## config.mk

```make
export PLATFORM = asap7
export DESIGN_NAME = free_list_ckpt
export DESIGN_NICKNAME = d
export VERILOG_FILES = /design/src/rtl/free_list_ckpt.sv
export SDC_FILE = /design/constraint.sdc
export NUM_CORES = 1
export LEC_CHECK = 0
export ABC_AREA = 1
export BUFFER_PORTS_ARGS = -buffer_cell BUFx2_ASAP7_75t_R
export CORE_UTILIZATION = 45
export CORNER = TC
export DETAILED_ROUTE_END_ITERATION = 12
export PLACE_DENSITY = 0.73
export SLEW_MARGIN = 30
export SYNTH_ARGS = -nofsm -noshare
export SYNTH_HDL_FRONTEND = slang
export SYNTH_SLANG_ARGS = --single-unit
```

## constraint.sdc

```tcl
# times in ps, capacitances in fF
create_clock -name clk -period 455 [get_ports clk]
set_clock_uncertainty 5 [all_clocks]
set_input_delay 22.75 -clock clk [delete_from_list [all_inputs] [get_ports clk]]
set_output_delay 22.75 -clock clk [all_outputs]
set_load 1 [all_outputs]
```

## src/rtl/free_list_ckpt.sv

```systemverilog
// Superscalar physical-register free list: circular queue of free tags with
// per-branch head checkpoints for mispredict rollback and full-flush recovery.
module free_list_ckpt #(
  parameter  int SS       = 2,
  parameter  int NUM_PHYS = 64,
  parameter  int WIDTH    = $clog2(NUM_PHYS),
  parameter  int NUM_ARCH = 32,
  parameter  int NUM_CKPT = 4,
  localparam int D        = NUM_PHYS - NUM_ARCH,
  localparam int DB       = $clog2(D),
  localparam int CB       = $clog2(NUM_CKPT),
  localparam int CW       = $clog2(SS) + 1
) (
  input  logic             clk,
  input  logic             rst,
  input  logic [CW-1:0]    pop_cnt,
  output logic             pop_ok,
  output logic [WIDTH-1:0] alloc_reg [SS],
  input  logic [CW-1:0]    push_cnt,
  input  logic [WIDTH-1:0] push_reg [SS],
  input  logic             ckpt_save,
  input  logic [CB-1:0]    ckpt_id,
  input  logic             restore,
  input  logic [CB-1:0]    restore_id,
  input  logic             flush,
  output logic [DB:0]      num_free
);

  logic [WIDTH-1:0] queue_mem [D];
  logic [DB:0]      ckpt_head [NUM_CKPT];
  logic [DB:0]      head_reg;
  logic [DB:0]      tail_reg;
  logic [DB:0]      num_free_reg;

  logic [DB:0]      pop_ext;
  logic [DB:0]      push_ext;
  logic [DB:0]      grant;
  logic [DB:0]      head_next;
  logic [DB:0]      tail_next;
  logic [DB-1:0]    rd_idx [SS];
  logic [DB-1:0]    wr_idx [SS];
  logic [SS-1:0]    wr_en;

  assign pop_ext   = {{(DB+1-CW){1'b0}}, pop_cnt};
  assign push_ext  = {{(DB+1-CW){1'b0}}, push_cnt};
  assign pop_ok    = (pop_ext <= num_free_reg);
  // No partial grants: a request that does not fit consumes nothing.
  assign grant     = pop_ok ? pop_ext : '0;
  assign head_next = head_reg + grant;
  assign tail_next = tail_reg + push_ext;
  assign num_free  = num_free_reg;

  genvar gi;
  generate
    for (gi = 0; gi < SS; gi++) begin : g_lane
      // Index arithmetic is DB bits wide so it wraps modulo D by itself.
      assign rd_idx[gi]    = head_reg[DB-1:0] + DB'(gi);
      assign wr_idx[gi]    = tail_reg[DB-1:0] + DB'(gi);
      assign wr_en[gi]     = (push_ext > (DB+1)'(gi));
      assign alloc_reg[gi] = queue_mem[rd_idx[gi]];
    end
  endgenerate

  always_ff @(posedge clk) begin
    if (rst) begin
      head_reg     <= '0;
      tail_reg     <= {1'b1, {DB{1'b0}}};
      num_free_reg <= (DB+1)'(D);
      for (int i = 0; i < NUM_CKPT; i++) begin
        ckpt_head[i] <= '0;
      end
      for (int i = 0; i < D; i++) begin
        queue_mem[i] <= WIDTH'(NUM_ARCH + i);
      end
    end else begin
      // Released tags belong to committed instructions, so pushes always land.
      for (int i = 0; i < SS; i++) begin
        if (wr_en[i]) begin
          queue_mem[wr_idx[i]] <= push_reg[i];
        end
      end
      tail_reg <= tail_next;
      if (flush) begin
        head_reg     <= {~tail_next[DB], tail_next[DB-1:0]};
        num_free_reg <= (DB+1)'(D);
      end else if (restore) begin
        head_reg     <= ckpt_head[restore_id];
        num_free_reg <= tail_next - ckpt_head[restore_id];
      end else begin
        head_reg     <= head_next;
        num_free_reg <= num_free_reg + push_ext - grant;
        // Snapshot after this cycle's grant so the branch's own tags survive.
        if (ckpt_save) begin
          ckpt_head[ckpt_id] <= head_next;
        end
      end
    end
  end

endmodule

```

==> Implementation_results.wiki, run 1 <==
{| class="wikitable"
! Metric !! Value
|-
| Run status || finished clean
|-
| Sequential Power Share || 38.8%
|-
| Fraction of final layout cells with drive strength greater than 1 || a little under a fifth
|-
| Num rows || 84
|-
| Top library cells by usage in the layout, fill and taps aside || DFFHQNx1_ASAP7_75t_R (232), OAI22x1_ASAP7_75t_R (221), OAI21x1_ASAP7_75t_R (198)
|-
| Number of distinct library cells after synthesis || 42
|-
| Cell types occupying the most area after synthesis || DFFHQNx1_ASAP7_75t_R (29%), OAI22x1_ASAP7_75t_R (14%), OAI21x1_ASAP7_75t_R (9.7%), AOI21x1_ASAP7_75t_R (7.7%), NAND2x1_ASAP7_75t_R (6.5%)
|-
| Share of power burned in combinational logic || 32.2%
|-
| Die width || ~25 um
|-
| Clock Latency Late Sink || ~86 ps
|-
| Final critical-path required period || 448 ps
|-
| Total of buffers placed on input and output ports || between 40 and 50
|-
| DIE AREA || between 600 and 700 um2
|-
| Wirelength per Cell || about 3.0 um
|-
| Register name with the most flops || queue_mem
|-
| RSZ-0062 raised after global routing || false
|-
| Synthesis Warnings || 1
|-
| Total power draw || 1.72 mW
|-
| Fill count || 2518
|-
| Fraction of the cycle the final worst path needs || between 90% and 100%
|-
| Number of non-filler instances in the completed layout || between 2k and 2.5k
|-
| Clock share of power || 29.0%
|-
| Peak fanout along the critical path || between 50 and 60
|-
| Syn Std Cell Area || approximately 240 um2
|-
| Fraction of power spent switching nets || 36.2%
|-
| Actual slew at the worst max-slew pin || between 150 and 200 ps
|-
| Die Y || 25.0 um
|-
| Total CTS buffers || 15
|-
| F_max || around 2200 MHz
|-
| Crit. Startpoint || head_reg[0]$_SDFF_PP0_
|-
| Number of vias in the routed layout || about 18k
|-
| Worst endpoint required time || 427 ps
|-
| Post-Route WL || about 6.3 mm
|-
| Placeable core region || ~520 um2
|-
| Launch instance of the worst register-to-register path || num_free[2]$_SDFF_PP0_
|-
| Leakage power total || about 220 nW
|-
| H-tree level count || 1
|-
| Portion of synthesized cell area occupied by the leading cell type || approximately 29%
|-
| Routability congestion estimate from global placement || between 0.6 and 0.7
|-
| Initial core utilization || 45.8%
|-
| Number of pins exceeding their max-slew limit in the final report || 0
|-
| Number of maximum-capacitance constraint violations || 0
|-
| DP HPWL || 4.47 mm
|-
| M2 routed wirelength after detailed routing || approximately 2.2 mm
|-
| Power spent charging and discharging nets || ~0.62 mW
|-
| GRT Total Usage || 11.9%
|-
| Internal Pwr Total || 1.10 mW
|-
| Detailed router's first-iteration violation count || ~350
|-
| Arrival time reported for the critical path endpoint || 420 ps
|-
| Utilization after layout || roughly half
|-
| Number of antenna repair diodes || 0
|-
| Fin Hold WS || 3.33 ps
|-
| Most common cell after layout, fill and taps aside || DFFHQNx1_ASAP7_75t_R
|-
| Number of register bits inferred by synthesis || about 230
|-
| Peak supply drop || 0.00378 V
|-
| Cell taking the most area after synthesis || DFFHQNx1_ASAP7_75t_R
|-
| Hold violation count in the final report || 0
|-
| Worst Setup Start Kind || flip-flop
|-
| Mean number of vias per cell || approximately 8.7
|-
| Remaining design rule violation count || 0
|-
| Cell at the root of the clock tree || BUFx8_ASAP7_75t_R
|-
| Worst hold path startpoint || push_reg[10]
|-
| Vias in the first global route || 16.0k
|-
| Setup total negative slack || 0 ps
|-
| Clock-pin transition on the worst setup and hold timing paths || around 19 ps
|-
| Count of TritonRoute iterations in the first routing pass || 6
|-
| Max FFs per register || approximately 190
|-
| Wire length of the first global-routing pass || around 9.2 mm
|-
| Slew HR || 43.5%
|-
| Top-level I/O count || between 40 and 50
|-
| CTS tree || built
|-
| Registers with the most flip-flops || queue_mem (192), ckpt_head (24)
|-
| M3 Wirelength || roughly 3.1 mm
|-
| Nets@finish || roughly 1.9k
|-
| Signed area change from the synthesized netlist to the final layout || 5.40%
|-
| Power density over the cells || ~6800 nW/um2
|-
| Remaining global-route overflow || 0
|-
| Synthesized net count || approximately 1.9k
|-
| Total length of routed M4 wires || 755 um
|-
| Average cell area after synthesis || 0.127 um2
|-
| Worst Setup Path Type || flip-flop to output pin
|-
| Count of placed standard cells including taps || 2015
|-
| Final setup violating endpoints || 0
|-
| Sink count of the clock tree || approximately 230
|-
| Element type at the critical path end || output pin
|-
| Clock Path Buffers || 3
|-
| Seq/Total Area, Yosys || 28.6%
|-
| Post-DRT Antenna Nets || 0
|-
| Class of the tightest hold or removal check || primary input to flip-flop
|-
| Number of cells produced by synthesis || 1881
|-
| Maximum number of pins on one net before global-route repair || 93
|}
-- synth_stat cells, drive strengths merged --
library cell and instances:
NAND2 195, AND2 74, AOI211 1, OA21 31, OA211 2, OR5 2, AND5 2, NOR3 1
INV 204, FA 9, AOI22 64, DFFHQN 234, BUF 119, AO21 35, NAND3 11, OR2 19
XNOR2 5, OAI22 221, OR3 24, AND4 3, AO22 43, OA22 4, AND3 26, AOI21 158
XOR2 10, NOR2 186, OAI21 198
-- per-stage QoR --
step | setup slack (ps) | cell area, um2
final | 6.85 | 251
after global routing | 1.75 | 251
after CTS | 0.702 | 250
after detailed placement | 2.08 | 242
after global placement | 10.8 | 242
after floorplan | 29.6 | 239
-- kinds of logic after synthesis --
| logic type | count (synthesis) | synth area share [%] |
|---|---|---|
| buf+inv | 323 | 7.91 |
| xor+xnor | 15 | 1.01 |
| compound gates | 757 | 40.2 |
| flops | 234 | 28.6 |
| simple gates | 543 | 21.5 |
| fa+ha+maj | 9 | 0.770 |
-- what timing repair did --
item,4_1_cts,5_1_grt
pin swaps,0,5
hold endpoints to repair,68,10
cloned,0,1
gates resized for setup,14,7
setup buffers,0,4
endpoints found under the setup margin,12,13
hold buffers,24,3
-- cell type report --
cell class / count / area (um2) / share of cell area, %
multi-input cells: 1324 / 152 / 60.3
flip-flops and latches: 234 / 68.3 / 27.2
repair buffers: 119 / 11.1 / 4.41
inverters: 204 / 9.45 / 3.76
clock buffers: 23 / 5.76 / 2.29
well taps: 168 / 4.90 / 1.95
clock inverters: 3 / 0.292 / 0.116
-- worst max-delay path: stages, from the launching register on --
cell and delay, ps:
DFFHQNx1_ASAP7_75t_R 59, BUFx6f_ASAP7_75t_R 32, NOR2x2_ASAP7_75t_R 23, INVx3_ASAP7_75t_R 15, BUFx12f_ASAP7_75t_R 35, OAI22x1_ASAP7_75t_R 29
OAI21x1_ASAP7_75t_R 23, AOI21x1_ASAP7_75t_R 18, OAI21x1_ASAP7_75t_R 23, NAND2x1_ASAP7_75t_R 17, BUFx2_ASAP7_75t_R 24
-- power groups by stage --
stage | combinational (mW) | clock (mW) | sequential, mW
after floorplan | 0.448 | 0 | 0.681
after global placement | 0.527 | 0 | 0.686
after detailed placement | 0.530 | 0 | 0.686
after CTS | 0.536 | 0.495 | 0.667
after global routing | 0.570 | 0.513 | 0.667
final | 0.553 | 0.497 | 0.666
-- worst paths after layout --
kind	endpoint	slack, ps	cells after the start
worst max-delay path	alloc_reg[7]	7	10
worst min-delay path	queue_mem[0][4]$_DFFE_PP_	3	4
worst max register to register	num_free[5]$_SDFF_PP1_	22	12
worst min register to register	ckpt_head[0][4]$_SDFFCE_PN0P_	48	1
-- routing by layer --
metal	up-vias	share of wire [%]	track usage (%)
M5	12	2.4	1.87
M1	6515	-	-
M2	10100	35	27.8
M6	8	0.13	0.0203
M7	-	0.40	0.415
M4	141	12	2.58
M3	1354	50	24.9
Power figures use the tool's default switching activity.
==> run 2, diff against run 1 <==
==> constraint.sdc (replaced) <==
# times in ps, capacitances in fF
create_clock -name clk -period 455 [get_ports clk]
set_clock_uncertainty 5 [all_clocks]
set_input_delay 68.25 -clock clk [delete_from_list [all_inputs] [get_ports clk]]
set_output_delay 68.25 -clock clk [all_outputs]
set_load 1 [all_outputs]
==> run 2 against run 1 <==
Net effect: the run now ends with setup timing unresolved; via count grew 0.97%; global-route usage increased by 0.31 points; highest routed layer is now M5; routed wire length increased by 5.2%; combinational power rose by 10%; sequential share of layout area fell by 0.46 points; critical path type unchanged; largest cell class unchanged; clock power rose by 3%; count of clock-buffer cells in the layout is 3 higher.
==> Implementation_results.wiki, run 2 (synthesis gave the netlist of run 1 again) <==
{| class="wikitable"
! Metric !! Value
|-
| Mean number of vias per cell || 8.79 (+0.77%)
|-
| Peak fanout along the critical path || 6 (-89%)
|-
| Most common cell after layout, fill and taps aside || DFFHQNx1_ASAP7_75t_R
|-
| Remaining global-route overflow || 0 (unchanged)
|-
| Clock share of power || 28.6% (-0.4 points)
|-
| Leakage power total || 233 nW (+4.2%)
|-
| Number of hold buffers added after cts || 0 (-100%)
|-
| Smallest setup slack after layout || -10.1 ps (-17.0 ps)
|-
| DP HPWL || 4.50 mm (+0.69%)
|-
| DIE AREA || 626 um2 (unchanged)
|-
| Num rows || 84 (unchanged)
|-
| Number of vias in the routed layout || 18.3k (+0.97%)
|-
| Clock Latency Late Sink || 85 ps (about the same)
|-
| Hold violation count in the final report || 0 (unchanged)
|-
| Sequential Power Share || 37.3% (-1.5 points)
|-
| Final critical-path required period || 465 ps (+17.0 ps)
|-
| Element type at the critical path end || output pin
|-
| Fraction of power spent switching nets || 35.9% (-0.28 points)
|-
| Fraction of the cycle the final worst path needs || 102% (+3.7 points)
|-
| Share of power burned in combinational logic || 34.1% (+1.9 points)
|-
| Wire length of the first global-routing pass || 9.37 mm (+1.9%)
|-
| Post-DRT Antenna Nets || 0 (unchanged)
|-
| CTS tree || built
|-
| Count of TritonRoute iterations in the first routing pass || 5 (-1)
|-
| Clock Path Buffers || 3 (unchanged)
|-
| Registers with the most flip-flops || queue_mem (192), ckpt_head (24)
|-
| Post-placement cell area || 242 um2 (about the same)
|-
| Largest stage delay on the critical path || 74 ps (+16 ps)
|-
| Number of maximum-capacitance constraint violations || 0 (unchanged)
|-
| Final setup violating endpoints || 12 (+12)
|-
| Class of the tightest hold or removal check || primary input to flip-flop
|-
| Master of the slowest instance on the critical path || DFFHQNx2_ASAP7_75t_R
|-
| GRT Total Usage || 12.2% (+0.31 points)
|-
| Arrival time reported for the critical path endpoint || 392 ps (-29 ps)
|-
| Number of pins exceeding their max-slew limit in the final report || 0 (unchanged)
|-
| Fraction of final layout cells with drive strength greater than 1 || 19.2% (+0.33 points)
|-
| H-tree level count || 1 (unchanged)
|-
| Utilization after layout || 49.1% (+0.84 points)
|-
| Worst endpoint required time || 382 ps (-46 ps)
|-
| Number of antenna repair diodes || 0 (unchanged)
|-
| Nets@finish || 1936 (+0.21%)
|-
| Final cell area excluding filler cells || 256 um2 (+1.7%)
|-
| Slew HR || 38.7% (-4.8 points)
|-
| F_max || 2150 MHz (-3.7%)
|-
| Cells along the critical path || NOR2x2, BUFx6f, AND2x4, NOR2x2, BUFx6f, BUFx16f, OAI21x1, AOI21x1, OAI21x1, NAND2x1, BUFx3
|-
| Max FFs per register || 192 (unchanged)
|-
| RSZ-0062 raised after global routing || true
|-
| Clock-pin transition on the worst setup and hold timing paths || 16 ps (-2 ps)
|-
| Initial core utilization || 45.8% (unchanged)
|-
| Post-Route WL || 6.60 mm (+5.2%)
|-
| Sink count of the clock tree || 234 (unchanged)
|-
| Crit-path leading delay family || buffers and inverters
|-
| Actual slew at the worst max-slew pin || 196 ps (+15.3 ps)
|-
| Top library cells by usage in the layout, fill and taps aside || DFFHQNx1_ASAP7_75t_R (231), OAI22x1_ASAP7_75t_R (221), OAI21x1_ASAP7_75t_R (198)
|-
| Die width || 25.0 um (unchanged)
|-
| Register-to-register path setup slack || 17 ps (-5 ps)
|-
| Die Y || 25.0 um (unchanged)
|-
| Routability congestion estimate from global placement || 0.609 (+0.46%)
|-
| Run status || finished, violations left
|-
| Power spent charging and discharging nets || 0.642 mW (+3.4%)
|-
| Top-level I/O count || 44 (unchanged)
|-
| Cell at the root of the clock tree || BUFx8_ASAP7_75t_R
|-
| Wirelength per Cell || 3.17 um (+5.0%)
|-
| Register name with the most flops || queue_mem
|-
| Placeable core region || 521 um2 (unchanged)
|-
| Total of buffers placed on input and output ports || 43 (unchanged)
|-
| Vias in the first global route || 15.8k (-1.2%)
|-
| Total CTS buffers || 16 (+1)
|-
| Maximum number of pins on one net before global-route repair || 58 (-38%)
|-
| Violated checks || setup timing
|-
| Power density over the cells || 6990 nW/um2 (+2.5%)
|-
| Worst Setup Path Type || flip-flop to output pin
|-
| Peak supply drop || 0.00253 V (-33%)
|-
| Signed area change from the synthesized netlist to the final layout || 7.24%
|-
| Internal Pwr Total || 1.15 mW (+4.7%)
|-
| Worst Setup Start Kind || flip-flop
|-
| Remaining design rule violation count || 0 (unchanged)
|-
| Detailed router's first-iteration violation count || 292 (-17%)
|-
| Buf/Inv on CP || 4 (unchanged)
|}
-- run 2: per-layer routing --
layer  vias up  GRT usage, %  wire length, um
M7           -             0                0
M6           0             0                0
M5           0          1.61              139
M4         102          3.18              887
M3        1497          25.6             3260
M2       10200          28.6             2310
M1        6522             -                -
-- run 2: worst paths after layout --
path | start | end | cells past startpoint
min reg2reg | ckpt_head[2][5]$_SDFFCE_PN0P_ | ckpt_head[2][5]$_SDFFCE_PN0P_ | 1
max reg2reg | num_free[2]$_SDFF_PP0_ | num_free[5]$_SDFF_PP1_ | 12
min | restore | num_free[5]$_SDFF_PP1_ | 3
max | head_reg[0]$_SDFF_PP0_ | alloc_reg[1] | 11
-- run 2: what timing repair did --
item / 4_1_cts / 5_1_grt
endpoints found under the hold margin: 0 / 0
setup buffers: 9 / 7
gates cloned: 11 / 9
gates resized for setup: 61 / 31
endpoints found under the setup margin: 12 / 13
pin swaps: 6 / 45
-- run 2: area by class of cell --
class / count / area [um2]
fillers: 2463 / 265
multi-input cells: 1324 / 152
flip-flops and latches: 234 / 68.3
repair buffers: 119 / 14.5
inverters: 204 / 9.55
clock buffers: 26 / 6.15
well taps: 168 / 4.90
repair inverters: 3 / 0.335
clock inverters: 1 / 0.321
-- run 2: power groups by stage --
stage          logic [mW]  clock network (mW)  registers [mW]
2_1_floorplan       0.448                   0           0.681
3_3_place_gp        0.523                   0           0.687
3_5_place_dp        0.526                   0           0.687
4_1_cts             0.573               0.509           0.669
5_1_grt             0.625               0.526           0.668
6_report            0.609               0.512           0.668
-- run 2: worst reg2reg max path, stage by stage (launching register included) --
cell and delay, ps:
DFFHQNx1_ASAP7_75t_R 68, NAND2x1_ASAP7_75t_R 30, NOR2x1_ASAP7_75t_R 23, NAND3x1_ASAP7_75t_R 28, AND2x2_ASAP7_75t_R 32, FAx1_ASAP7_75t_R 62
FAx1_ASAP7_75t_R 52, FAx1_ASAP7_75t_R 30, INVx1_ASAP7_75t_R 25, OAI21x1_ASAP7_75t_R 13, XOR2x2_ASAP7_75t_R 34, AOI21x1_ASAP7_75t_R 11
OAI21x1_ASAP7_75t_R 10
-- run 2: per-stage QoR --
| step | power [mW] | cells | worst slack, ps | hold WS (ps) | setup TNS (ps) |
|---|---|---|---|---|---|
| after global placement | 1.21 | 2017 | -2.55 | 48.7 | -2.55 |
| final | 1.79 | 2079 | -10.1 | 10.4 | -61.4 |
| after CTS | 1.75 | 2064 | -1.52 | 8.00 | -5.81 |
| after detailed placement | 1.21 | 2017 | -6.14 | 48.5 | -6.14 |
| after global routing | 1.82 | 2079 | -16.8 | 8.17 | -173 |
| after floorplan | 1.13 | 1881 | 16.0 | 45.5 | 0 |
